$ cat src/rtl/recv_arp_pkt_pkg.sv
// Shared ARP/Ethernet constants, field record and helpers for the ARP receive/send blocks.
package recv_arp_pkt_pkg;

    localparam logic [15:0] ETH_TYPE_ARP   = 16'h0806;
    localparam logic [15:0] ARP_HTYPE_ETH  = 16'h0001;
    localparam logic [15:0] ARP_PTYPE_IPV4 = 16'h0800;
    localparam logic [7:0]  ARP_HLEN       = 8'h06;
    localparam logic [7:0]  ARP_PLEN       = 8'h04;
    localparam logic [15:0] ARP_OP_REQUEST = 16'h0001;
    localparam logic [15:0] ARP_OP_REPLY   = 16'h0002;
    localparam logic [47:0] MAC_BROADCAST  = 48'hFFFF_FFFF_FFFF;

    // Beat positions within a frame, counted from the sop beat (index 0).
    localparam logic [3:0] BEAT_DST_LO   = 4'd1;
    localparam logic [3:0] BEAT_SRC_HI   = 4'd2;
    localparam logic [3:0] BEAT_SRC_TYPE = 4'd3;
    localparam logic [3:0] BEAT_HTYPE    = 4'd4;
    localparam logic [3:0] BEAT_LEN_OP   = 4'd5;
    localparam logic [3:0] BEAT_SHA_HI   = 4'd6;
    localparam logic [3:0] BEAT_SHA_SPA  = 4'd7;
    localparam logic [3:0] BEAT_SPA_THA  = 4'd8;
    localparam logic [3:0] BEAT_THA_LO   = 4'd9;
    localparam logic [3:0] BEAT_TPA      = 4'd10;

    typedef enum logic [1:0] {
        S_IDLE,
        S_HDR,
        S_PAD,
        S_DROP
    } rx_state_e;

    typedef struct packed {
        logic [15:0] opcode;
        logic [47:0] src_mac;
        logic [47:0] sha;
        logic [31:0] spa;
        logic [47:0] tha;
        logic [31:0] tpa;
    } arp_fields_t;

    // 16-bit counter add that sticks at all-ones instead of wrapping.
    function automatic logic [15:0] sat_add(input logic [15:0] a, input logic [1:0] inc);
        logic [16:0] s;
        s = {1'b0, a} + {15'd0, inc};
        return s[16] ? 16'hFFFF : s[15:0];
    endfunction

endpackage

$ cat src/rtl/recv_arp_pkt.sv
// ARP receive parser: walks a 32-bit beat stream, validates the ARP header and
// publishes the fields of each accepted packet with a one-cycle valid pulse.
//
// state  | meaning
// S_IDLE | waiting for a sop beat
// S_HDR  | capturing/validating header beats 1..10
// S_PAD  | header complete, counting padding beats until eop
// S_DROP | frame rejected, discarding beats until eop
module recv_arp_pkt
    import recv_arp_pkt_pkg::*;
#(
    parameter int MAX_WORDS   = 16,
    parameter int CHK_DST_MAC = 1
) (
    input  logic        clk,
    input  logic        rst_n,
    input  logic [47:0] i_local_mac,
    input  logic [31:0] i_local_ip,
    input  logic        i_eth_sop,
    input  logic        i_eth_eop,
    input  logic        i_eth_vld,
    input  logic [31:0] i_eth_data,
    output logic        o_eth_rdy,
    output logic        o_arp_vld,
    output logic [15:0] o_arp_opcode,
    output logic [47:0] o_arp_src_mac,
    output logic [47:0] o_arp_sha,
    output logic [31:0] o_arp_spa,
    output logic [47:0] o_arp_tha,
    output logic [31:0] o_arp_tpa,
    output logic [15:0] o_rx_cnt,
    output logic [15:0] o_drop_cnt
);

    localparam logic [3:0] LAST_IDX = 4'(MAX_WORDS - 1);

    rx_state_e   state_q, state_d;
    logic [3:0]  idx_q, idx_d;
    logic [15:0] dst_hi_q, dst_hi_d;
    arp_fields_t wk_q, wk_d;
    arp_fields_t out_q;
    logic        vld_q, rdy_q;
    logic [15:0] rx_q, drop_q;
    logic        beat, beat_ok, accept;
    logic [1:0]  drop_inc;

    assign beat = i_eth_vld & rdy_q;

    // Next-state, beat capture and per-beat header checks.
    always_comb begin
        state_d  = state_q;
        idx_d    = idx_q;
        dst_hi_d = dst_hi_q;
        wk_d     = wk_q;
        accept   = 1'b0;
        drop_inc = 2'd0;
        beat_ok  = 1'b1;
        if (beat) begin
            if (i_eth_sop) begin
                // A sop always restarts; an in-flight frame not yet counted is dropped.
                if (state_q == S_HDR || state_q == S_PAD) drop_inc = drop_inc + 2'd1;
                dst_hi_d = i_eth_data[15:0];
                idx_d    = BEAT_DST_LO;
                if (i_eth_data[31:16] != 16'h0000 || i_eth_eop) begin
                    drop_inc = drop_inc + 2'd1;
                    state_d  = i_eth_eop ? S_IDLE : S_DROP;
                end else begin
                    state_d = S_HDR;
                end
            end else begin
                case (state_q)
                    S_HDR: begin
                        case (idx_q)
                            BEAT_DST_LO: begin
                                if (CHK_DST_MAC != 0)
                                    beat_ok = ({dst_hi_q, i_eth_data} == MAC_BROADCAST) ||
                                              ({dst_hi_q, i_eth_data} == i_local_mac);
                            end
                            BEAT_SRC_HI: wk_d.src_mac[47:16] = i_eth_data;
                            BEAT_SRC_TYPE: begin
                                wk_d.src_mac[15:0] = i_eth_data[31:16];
                                beat_ok = (i_eth_data[15:0] == ETH_TYPE_ARP);
                            end
                            BEAT_HTYPE: begin
                                beat_ok = (i_eth_data[31:16] == ARP_HTYPE_ETH) &&
                                          (i_eth_data[15:0] == ARP_PTYPE_IPV4);
                            end
                            BEAT_LEN_OP: begin
                                wk_d.opcode = i_eth_data[15:0];
                                beat_ok = (i_eth_data[31:24] == ARP_HLEN) &&
                                          (i_eth_data[23:16] == ARP_PLEN) &&
                                          ((i_eth_data[15:0] == ARP_OP_REQUEST) ||
                                           (i_eth_data[15:0] == ARP_OP_REPLY));
                            end
                            BEAT_SHA_HI: wk_d.sha[47:16] = i_eth_data;
                            BEAT_SHA_SPA: begin
                                wk_d.sha[15:0]  = i_eth_data[31:16];
                                wk_d.spa[31:16] = i_eth_data[15:0];
                            end
                            BEAT_SPA_THA: begin
                                wk_d.spa[15:0]  = i_eth_data[31:16];
                                wk_d.tha[47:32] = i_eth_data[15:0];
                            end
                            BEAT_THA_LO: wk_d.tha[31:0] = i_eth_data;
                            BEAT_TPA: begin
                                wk_d.tpa = i_eth_data;
                                beat_ok  = (i_eth_data == i_local_ip);
                            end
                            default: ;
                        endcase
                        idx_d = idx_q + 4'd1;
                        if (!beat_ok) begin
                            drop_inc = drop_inc + 2'd1;
                            state_d  = i_eth_eop ? S_IDLE : S_DROP;
                        end else if (idx_q == BEAT_TPA) begin
                            accept  = i_eth_eop;
                            state_d = i_eth_eop ? S_IDLE : S_PAD;
                        end else if (i_eth_eop) begin
                            drop_inc = drop_inc + 2'd1;
                            state_d  = S_IDLE;
                        end
                    end
                    S_PAD: begin
                        idx_d = idx_q + 4'd1;
                        if (i_eth_eop) begin
                            accept  = 1'b1;
                            state_d = S_IDLE;
                        end else if (idx_q == LAST_IDX) begin
                            drop_inc = drop_inc + 2'd1;
                            state_d  = S_DROP;
                        end
                    end
                    S_DROP: begin
                        if (i_eth_eop) state_d = S_IDLE;
                    end
                    default: ;
                endcase
            end
        end
    end

    // FSM state, beat index and working-register storage.
    always_ff @(posedge clk or negedge rst_n) begin
        if (!rst_n) begin
            state_q  <= S_IDLE;
            idx_q    <= 4'd0;
            dst_hi_q <= 16'h0000;
            wk_q     <= '0;
            rdy_q    <= 1'b0;
        end else begin
            state_q  <= state_d;
            idx_q    <= idx_d;
            dst_hi_q <= dst_hi_d;
            wk_q     <= wk_d;
            rdy_q    <= 1'b1;
        end
    end

    // Published fields, valid pulse and saturating event counters.
    always_ff @(posedge clk or negedge rst_n) begin
        if (!rst_n) begin
            out_q  <= '0;
            vld_q  <= 1'b0;
            rx_q   <= 16'h0000;
            drop_q <= 16'h0000;
        end else begin
            vld_q  <= accept;
            if (accept) begin
                out_q <= wk_d;
                rx_q  <= sat_add(rx_q, 2'd1);
            end
            drop_q <= sat_add(drop_q, drop_inc);
        end
    end

    assign o_eth_rdy     = rdy_q;
    assign o_arp_vld     = vld_q;
    assign o_arp_opcode  = out_q.opcode;
    assign o_arp_src_mac = out_q.src_mac;
    assign o_arp_sha     = out_q.sha;
    assign o_arp_spa     = out_q.spa;
    assign o_arp_tha     = out_q.tha;
    assign o_arp_tpa     = out_q.tpa;
    assign o_rx_cnt      = rx_q;
    assign o_drop_cnt    = drop_q;

endmodule

$ cat config.mk
export PLATFORM = asap7
export DESIGN_NAME = recv_arp_pkt
export DESIGN_NICKNAME = d
export VERILOG_FILES = /design/src/rtl/recv_arp_pkt_pkg.sv /design/src/rtl/recv_arp_pkt.sv
export SDC_FILE = /design/constraint.sdc
export NUM_CORES = 1
export LEC_CHECK = 0
export BUFFER_PORTS_ARGS = -buffer_cell BUFx2_ASAP7_75t_R
export CAP_MARGIN = 20
export CORE_MARGIN = 1.2
export CORE_UTILIZATION = 45
export CORNER = BC
export CTS_CLUSTER_DIAMETER = 10
export DETAILED_ROUTE_END_ITERATION = 12
export GPL_TIMING_DRIVEN = 0
export PLACE_DENSITY = 0.67
export SETUP_SLACK_MARGIN = 40.0
export SLEW_MARGIN = 10
export SYNTH_ARGS = -nofsm -noshare
export SYNTH_HDL_FRONTEND = slang
export SYNTH_SLANG_ARGS = --single-unit
$ cat constraint.sdc
# times in ps, capacitances in fF
create_clock -name clk -period 542 [get_ports clk]
set_input_delay 108.4 -clock clk [delete_from_list [all_inputs] [get_ports clk]]
set_output_delay 108.4 -clock clk [all_outputs]
set_load 1 [all_outputs]
==> flow_summary.ini, run 1 <==
[yosys]
synth_top_area_cell = DFFASRHQNx1
synth_cell_types = 39
synth.area.top_cells = DFFASRHQNx1 (56%), OA21x2 (7.0%), NAND2x1 (6.2%)
ys_seq_area_share_pct = 55.93
yosys_warnings = 1
postSynthCellCount = 2193
synthArstFlopShare_pct = 100.0
synth_top_cell_area_share_pct = 55.93
syn_avg_cell_area_um2 = 0.1558
ys_ff_latch = 504
synth_area_um2 = 341.6
synth_ff_type = DFFASRHQNx1

[sta]
setup_slack_ps = 54.91
tightestPinTransition_ps = 235.8
skew_ps = 9.468
clock.fmax_ghz = 2.053
slew-limit-headroom_pct = 26.30
setup_viol = 0
period_needed_ps = 487.1
rsz0062_at_grt = no
drv_slew = 0
hold_viol_final = 0
finalCritPeriodShare_pct = 89.87

[hold_path]
hold_path.class = primary input to async pin

[global_routing]
first_global_vias = 21720
grt.total_usage_pct = 12.46
grt_start_max_net_pins = 113
overflow = 0
grt_pass1_wl_mm = 13.71

[clock_network]
cts_tree = done
cts.sinks = 504
cts_made_buffers = 29
clkTransAtPathRegs_ps = 12
cts_setup_buffers = 0
clockBufferDepth = 3
clk_latency_ps = 79
cts-root-buf = BUFx8
htree_levels = 1

[setup_path]
crit_type = primary input to register
max_stage_delay_ps = 41
crit_family = simple AND/OR/NAND/NOR gates
crit_chain = BUFx2 -> BUFx2 -> OR4x1 -> OR4x1 -> OR3x1 -> OA211x2 -> OR3x1 -> NOR2x1 -> AND2x2 -> FAx1 -> OR3x1 -> OR4x1 -> NOR3x1 -> INVx2 -> AND5x1 -> AOI21x1
crit_buf_inv = 3
critical_path_required_ps = 599
crit_path_max_fanout = 10
critPathCaptureType = register
worstSetupStartpointType = primary input
crit_path_top_delay_cell = OR4x1
worst_ep_arrival_time_ps = 544

[power]
leakage_nw = 219.0
ir_worst_vdd_mv = 6.484
power_density_mw_per_mm2 = 11060

[layout]
final_cells = 3378
area.growth.synth_to_final_pct = 20.86
drive_gt1_share_pct = 42.14
diodes = 0
nets = 3226

[place]
gp_congestion = 0.5924
place_hpwl_mm = 7.061
post-place-cells = 3329
place_ws_ps = -22.20
io_buffers = 374

[floorplan]
die_y_um = 29.95
dieArea_um2 = 897.1
floorplan.rows = 101
chipWidth_um = 29.95
coreArea_um2 = 749.5
initial_core_util_pct = 45.58
ioPinCount = 375

[routing]
postRouteWirelength_mm = 9.544
via_per_inst = 7.149
drcViolationCount = 0
first_iter_violations = 566
ant_nets = 0
firstDrtPassIters = 5
vias = 24150
detail_route.wl_per_cell_um = 2.825

[run]
drv_cap = 0

[run_status]
outcome = finished clean
==> synthesized netlist by cell type (all sizes together), types with 12 or more instances <==
cell type,n
OA21,234
AO21,258
AND5,12
OR4,33
OR5,16
NOR2,31
AND4,24
DFFASRHQN,504
XOR2,48
NAND2,244
BUF,143
OR2,17
XNOR2,40
INV,283
OR3,27
AND2,232
==> flip-flops by register name, summed over array words and instances, names as in the netlist <==
register / count
o_arp_opcode: 16
o_rx_cnt: 16
state_q: 2
o_arp_tha: 48
o_arp_sha: 48
dst_hi_q: 16
o_eth_rdy: 1
wk_q: 224
o_arp_spa: 32
o_arp_vld: 1
o_drop_cnt: 16
o_arp_src_mac: 48
idx_q: 4
o_arp_tpa: 32
==> metal layers <==
metal	wire length, um	track usage (%)	vias up	part of all wire, %
M1	-	-	8266	-
M2	3416	29.37	13760	36
M3	4533	24.89	1860	47
M4	1217	4.299	261	13
M5	374	2.904	8	3.9
M6	3	0	0	0.031
M7	0	0	-	0
==> repair_timing <==
| item | CTS | global route |
|---|---|---|
| hold buffers | 0 | 0 |
| endpoints found under the setup margin | 0 | 1 |
| resized for setup | 0 | 1 |
==> through the flow <==
stage	total power [W]	util (%)	setup TNS (ps)	area [um^2]	hold slack, ps
6_report	0.004565	55.08	0	412.9	28.31
5_1_grt	0.004700	55.08	0	412.9	27.50
4_1_cts	0.004575	55.04	0	412.5	29.39
2_1_floorplan	0.003005	-	0	363.7	38.20
3_5_place_dp	0.003529	53.38	-67.80	400.1	40.17
3_3_place_gp	0.003553	53.14	-97384	398.3	40.20
==> power breakdown <==
| group | total [W] | internal [W] | switching, W |
|---|---|---|---|
| Clock | 0.00106 | 0.000532 | 0.000529 |
| Combinational | 0.00150 | 0.000786 | 0.000710 |
| Sequential | 0.00201 | 0.00184 | 0.000165 |
| Total | 0.00456 | 0.00316 | 0.00140 |
==> kinds of logic after synthesis <==
logic type	synth area share (%)
buf+inv	7.115
compound gates	15.48
fa+ha+maj	0.05975
other cells	0.01280
simple gates	17.27
flops	55.93
xor+xnor	4.131
==> cell type report <==
class	instances	area, um^2
fillers	3827	336.7
flip-flops and latches	504	191.1
multi-input cells	1262	126.2
repair buffers	380	29.41
tie cells	505	22.09
inverters	283	12.42
plain buffers	143	11.90
clock buffers	36	9.783
well taps	253	7.377
clock inverters	12	2.639
==> cells in the final DEF (no fill, tap or decap), types with 48 or more instances in the layout <==
cell / netlist / layout
DFFASRHQNx1: 504 / 504
AND2x2: 232 / 232
AO21x2: 165 / 165
NAND2x1: 244 / 244
BUFx2: 100 / 476
XOR2x2: 48 / 48
TIEHIx1: 1 / 505
INVx1: 282 / 281
AO21x1: 93 / 93
OA21x2: 234 / 234
==> final timing paths <==
path | start | to | slack (ps) | cells past startpoint
setup / recovery | i_eth_data[22] | o_drop_cnt[6]$_DFF_PN0_ | 55 | 16
hold / removal | rst_n | o_drop_cnt[11]$_DFF_PN0_ | 28 | 1
setup reg to reg | idx_q[0]$_DFFE_PN0P_ | o_drop_cnt[6]$_DFF_PN0_ | 111 | 14
hold reg to reg | o_rx_cnt[15]$_DFFE_PN0P_ | o_rx_cnt[15]$_DFFE_PN0P_ | 41 | 1
max in group asynchronous | rst_n | wk_q[92]$_DFF_PN0_ | 279 | 3
min in group clk | o_rx_cnt[15]$_DFFE_PN0P_ | o_rx_cnt[15]$_DFFE_PN0P_ | 41 | 1
(Power assumes the default switching activity.)
==> inputs of run 2 (changes only) <==
--- a/config.mk
+++ b/config.mk
@@ -7,13 +7,15 @@
 export LEC_CHECK = 0
 export BUFFER_PORTS_ARGS = -buffer_cell BUFx2_ASAP7_75t_R
 export CAP_MARGIN = 20
+export CELL_PAD_IN_SITES_DETAIL_PLACEMENT = 2
+export CELL_PAD_IN_SITES_GLOBAL_PLACEMENT = 2
 export CORE_MARGIN = 1.2
-export CORE_UTILIZATION = 45
+export CORE_UTILIZATION = 40
 export CORNER = BC
 export CTS_CLUSTER_DIAMETER = 10
 export DETAILED_ROUTE_END_ITERATION = 12
 export GPL_TIMING_DRIVEN = 0
-export PLACE_DENSITY = 0.67
+export PLACE_DENSITY_LB_ADDON = 0.1
 export SETUP_SLACK_MARGIN = 40.0
 export SLEW_MARGIN = 10
 export SYNTH_ARGS = -nofsm -noshare
==> run 2 against run 1 <==
Effect of this change: worst hold slack better by 0.55 ps; power is 0.65% higher; routed wire length is 10% higher; critical endpoint unchanged; largest cell class unchanged; core utilization is 6.1 points lower; setup slack worse by 3.5 ps; sequential cell count stayed put; register-to-register slack worse by 14 ps.
==> flow_summary.ini, run 2 (synthesis gave the netlist of run 1 again) <==
[sta]
period_needed_ps = 490.6
clock.fmax_ghz = 2.038
finalCritPeriodShare_pct = 90.51
fin_setup_tns_ps = 0
slew-limit-headroom_pct = 13.77
rsz0062_at_grt = no
hold_viol_final = 0
skew_ps = 13.39
tightestPinTransition_ps = 275.9
drv_slew = 0
setup_viol = 0

[clock_network]
cts-root-buf = BUFx8
clkTransAtPathRegs_ps = 16
htree_levels = 1
clockBufferDepth = 3
clk_latency_ps = 82
cts_setup_buffers = 0
hold_buffers = 0
cts_made_buffers = 29
cts_tree = done
cts_resized = 0
cts.sinks = 504

[floorplan]
initial_core_util_pct = 40.55
dieArea_mm2 = 0.001000
ioPinCount = 375
die_y_um = 31.62
floorplan.rows = 107
chipWidth_um = 31.62
coreArea_um2 = 842.4

[place]
post-place-cells = 3344
place_hpwl_mm = 7.726
io_buffers = 374
place_area_um2 = 400.4
gp_congestion = 0.5884

[layout]
final_cells = 3396
nets = 3226
area.growth.synth_to_final_pct = 20.80
mostFrequentLayoutCells = TIEHIx1 (505), DFFASRHQNx1 (504), BUFx2 (477)
post-route-util_pct = 48.99
final_common_cell = TIEHIx1
largest_reg_flops = 224
regMostFlops = wk_q
drive_gt1_share_pct = 42.20
diodes = 0
final_area_um2 = 412.7

[routing]
via_per_inst = 7.163
first_iter_violations = 480
postRouteWirelength_mm = 10.51
wl_m4_um = 843
drcViolationCount = 0
ant_nets = 0
firstDrtPassIters = 4
vias = 24320
dr_wl_m3_mm = 5.427
detail_route.wl_per_cell_um = 3.095
m2Wirelength_mm = 3.888

[setup_path]
critPathCaptureType = register
worstSetupStartpointType = primary input
cp-endpoint = o_drop_cnt[6]$_DFF_PN0_
path_depth = 16
crit_type = primary input to register
crit_buf_inv = 3
max_stage_delay_ps = 41
crit_path_top_delay_cell = OR4x1
crit_family = simple AND/OR/NAND/NOR gates
rr_endpoint = o_drop_cnt[6]$_DFF_PN0_
regToRegStartpoint = idx_q[0]$_DFFE_PN0P_
startpoint = i_eth_data[23]
rrSetupSlack_ps = 97
worst_ep_arrival_time_ps = 551
critical_path_required_ps = 602
rr_worst_depth = 14
crit_path_max_fanout = 10
crit_chain = BUFx2 -> BUFx2 -> OR4x1 -> OR4x1 -> OR3x1 -> OA211x2 -> OR3x1 -> NOR2x1 -> AND2x2 -> FAx1 -> OR3x1 -> OR4x1 -> NOR3x1 -> INVx2 -> AND5x1 -> AOI21x1

[global_routing]
grt_start_max_net_pins = 102
first_global_vias = 23200
grt_pass1_wl_mm = 15.01
overflow = 0
grt.total_usage_pct = 12.29

[run]
drv_cap = 0

[power]
power_density_mw_per_mm2 = 11130
ir_worst_vdd_mv = 3.764
leakage_nw = 219.1

[hold_path]
hold_path.class = primary input to async pin

[run_status]
outcome = finished clean
-- run 2: per-layer routing --
metal,track usage [%],share of wire [%],vias up
M1,-,-,8269
M2,27.58,37,14280
M3,27.16,52,1469
M4,2.703,8.0,302
M5,2.201,3.3,4
M6,0,0.0095,0
M7,0,0,-
-- run 2: worst register-to-register path, stage delays in order, from the launching register on --
cell	delay [ps]
DFFASRHQNx1	47
INVx1	27
OR4x1	46
OR5x1	37
OR5x1	37
AND3x1	19
AO31x2	19
AND2x2	21
FAx1	31
OR3x1	23
OR4x1	28
NOR3x1	34
INVx2	29
AND5x1	35
AOI21x1	8
-- run 2: through the flow --
stage,setup slack [ps],total power (W),hold WS (ps)
6_report,51.44,0.004595,28.86
3_5_place_dp,-30.19,0.003544,40.53
5_1_grt,49.02,0.004739,26.19
4_1_cts,49.48,0.004618,30.38
3_3_place_gp,-272.5,0.003557,39.59
2_1_floorplan,50.03,0.003005,38.20
-- run 2: worst min-delay path by stage --
stage	endpoint	slack, ps	cells after the start
2_1_floorplan	o_drop_cnt[15]$_DFF_PN0_	38	1
3_3_place_gp	o_drop_cnt[15]$_DFF_PN0_	40	1
3_5_place_dp	o_drop_cnt[15]$_DFF_PN0_	41	1
4_1_cts	wk_q[143]$_DFF_PN0_	30	1
5_1_grt	o_arp_sha[31]$_DFFE_PN0P_	26	1
6_report	o_arp_sha[31]$_DFFE_PN0P_	29	1
-- run 2: area by class of cell --
class | instances | area [um^2]
clock buffer | 42 | 10.79
tie | 505 | 22.09
fill | 5480 | 429.8
buffer | 143 | 11.90
clock inverter | 9 | 1.108
sequential | 504 | 191.1
multi-input combinational | 1262 | 126.2
tap | 268 | 7.815
inverter | 283 | 12.42
timing repair buffer | 380 | 29.29
-- run 2: report_power, final --
part	total [W]	internal, W	switching (W)
logic	0.00150	0.000786	0.000713
registers	0.00201	0.00184	0.000172
clock network	0.00108	0.000568	0.000514
total	0.00459	0.00320	0.00140
==> inputs of run 3 (changes only) <==
--- a/config.mk
+++ b/config.mk
@@ -9,6 +9,7 @@
 export CAP_MARGIN = 20
 export CELL_PAD_IN_SITES_DETAIL_PLACEMENT = 2
 export CELL_PAD_IN_SITES_GLOBAL_PLACEMENT = 2
+export CORE_ASPECT_RATIO = 1.2
 export CORE_MARGIN = 1.2
 export CORE_UTILIZATION = 40
 export CORNER = BC
==> run 3 against run 2 <==
Effect of this change: final cell count rose by 0.88%; global-route usage rose by 0.24 points; first-iteration DRC count fell by 11%; largest cell class unchanged.
==> flow_summary.ini, run 3 (synthesis gave the netlist of run 1 again) <==
[clock_network]
cts-root-buf = BUFx8
clk_latency_ps = 81
clkTransAtPathRegs_ps = 14
cts.sinks = 504
cts_tree = done
htree_levels = 1
hold_buffers = 0
cts_setup_buffers = 0
cts_resized = 0
cts_made_buffers = 29
clockBufferDepth = 3

[routing]
via_per_inst = 7.076
first_iter_violations = 429
m2Wirelength_mm = 3.951
firstDrtPassIters = 4
ant_nets = 0
drcViolationCount = 0
vias = 24240
wl_m4_um = 987
detail_route.wl_per_cell_um = 3.137
postRouteWirelength_mm = 10.75
dr_wl_m3_mm = 5.441

[sta]
finalCritPeriodShare_pct = 90.12
rsz0062_at_grt = no
period_needed_ps = 488.5
slew-limit-headroom_pct = 11.32
setup_viol = 0
skew_ps = 10.39
hold_viol_final = 0
drv_slew = 0
clock.fmax_ghz = 2.047
tightestPinTransition_ps = 283.8
setup_slack_ps = 53.54

[power]
leakage_nw = 219.1
ir_worst_vdd_mv = 5.302
power_w = 0.004602
power_density_mw_per_mm2 = 11100

[setup_path]
crit_buf_inv = 3
crit_path_max_fanout = 10
critical_path_required_ps = 603
critPathCaptureType = register
worstSetupStartpointType = primary input
crit_type = primary input to register
crit_family = simple AND/OR/NAND/NOR gates
max_stage_delay_ps = 42
crit_chain = BUFx2 -> BUFx2 -> OR4x1 -> OR4x1 -> OR3x1 -> OA211x2 -> OR3x1 -> NOR2x1 -> AND2x2 -> FAx1 -> OR3x1 -> OR4x1 -> NOR3x1 -> INVx2 -> AND5x1 -> AOI21x1
worst_ep_arrival_time_ps = 549
crit_path_top_delay_cell = OR4x1

[floorplan]
floorplan.rows = 118
dieArea_mm2 = 0.001001
ioPinCount = 375
coreArea_um2 = 848.2
initial_core_util_pct = 40.28
die_y_um = 34.41
chipWidth_um = 29.08

[place]
place_hpwl_mm = 8.036
gp_congestion = 0.5719
io_buffers = 374
place_ws_ps = -30.53

[layout]
diodes = 0
mostFrequentLayoutCells = TIEHIx1 (505), DFFASRHQNx1 (504), BUFx2 (477)
largest_reg_flops = 224
nets = 3226
area.growth.synth_to_final_pct = 21.39
n_fill_cell = 5497
drive_gt1_share_pct = 42.24
final_common_cell = TIEHIx1
regMostFlops = wk_q

[global_routing]
grt.total_usage_pct = 12.53
first_global_vias = 23160
overflow = 0
grt_pass1_wl_mm = 15.36
grt_start_max_net_pins = 104

[run]
drv_cap = 0

[run_status]
outcome = finished clean

[hold_path]
hold_path.class = primary input to async pin
==> run 3: worst paths after layout <==
check,start,endpoint,slack [ps],cells past startpoint
worst min-delay path,rst_n,wk_q[142]$_DFF_PN0_,31,1
worst min register to register,o_drop_cnt[15]$_DFF_PN0_,o_drop_cnt[15]$_DFF_PN0_,41,1
worst max-delay path,i_eth_data[22],o_drop_cnt[6]$_DFF_PN0_,54,16
max in group asynchronous,rst_n,o_rx_cnt[1]$_DFFE_PN0P_,318,3
min in group clk,o_drop_cnt[15]$_DFF_PN0_,o_drop_cnt[15]$_DFF_PN0_,41,1
worst max register to register,idx_q[0]$_DFFE_PN0P_,o_drop_cnt[6]$_DFF_PN0_,85,14
==> run 3: stage by stage <==
step / hold WS, ps / TNS (ps) / cell area, um^2 / instances / util, %
2_1_floorplan: 38.20 / 0 / 363.7 / 2697 / -
3_3_place_gp: 39.93 / -101962 / 399.6 / 3367 / 47.11
3_5_place_dp: 40.70 / -118.9 / 401.3 / 3372 / 47.31
4_1_cts: 28.84 / 0 / 414.3 / 3425 / 48.85
5_1_grt: 30.97 / 0 / 414.7 / 3426 / 48.89
6_report: 31.43 / 0 / 414.7 / 3426 / 48.89
==> run 3: power breakdown <==
group | switching (W) | internal, W
logic | 0.000717 | 0.000786
registers | 0.000170 | 0.00184
clock network | 0.000551 | 0.000536
total | 0.00144 | 0.00316
==> run 3: final cells by class <==
class                   count  area, um^2  share of cell area, %
flip-flops and latches    504       191.1                  46.07
inverters                 283       12.42                  2.996
plain buffers             143       11.90                  2.869
repair buffers            380       29.29                  7.064
tie cells                 505       22.09                  5.327
multi-input cells        1262       126.2                  30.43
clock inverters            17       3.339                 0.8052
well taps                 296       8.631                  2.082
clock buffers              36       9.739                  2.349
==> run 3: routing by layer <==
| metal | up-vias | part of all wire (%) | track usage [%] |
|---|---|---|---|
| M1 | 8271 | - | - |
| M2 | 14250 | 37 | 27.86 |
| M7 | - | 0 | 0 |
| M6 | 0 | 0 | 0 |
| M3 | 1444 | 51 | 26.76 |
| M4 | 274 | 9.2 | 3.893 |
| M5 | 2 | 3.4 | 2.671 |
==> run 3: worst register-to-register path: cells and delay by family, from the launching register on <==
kind                       cells  stage delay, ps
AOI/OAI and AO/OA              2              27
adders and majority gates      1              31
buffers and inverters          2              55
DFF                            1              47
and+or+nand+nor                9             293
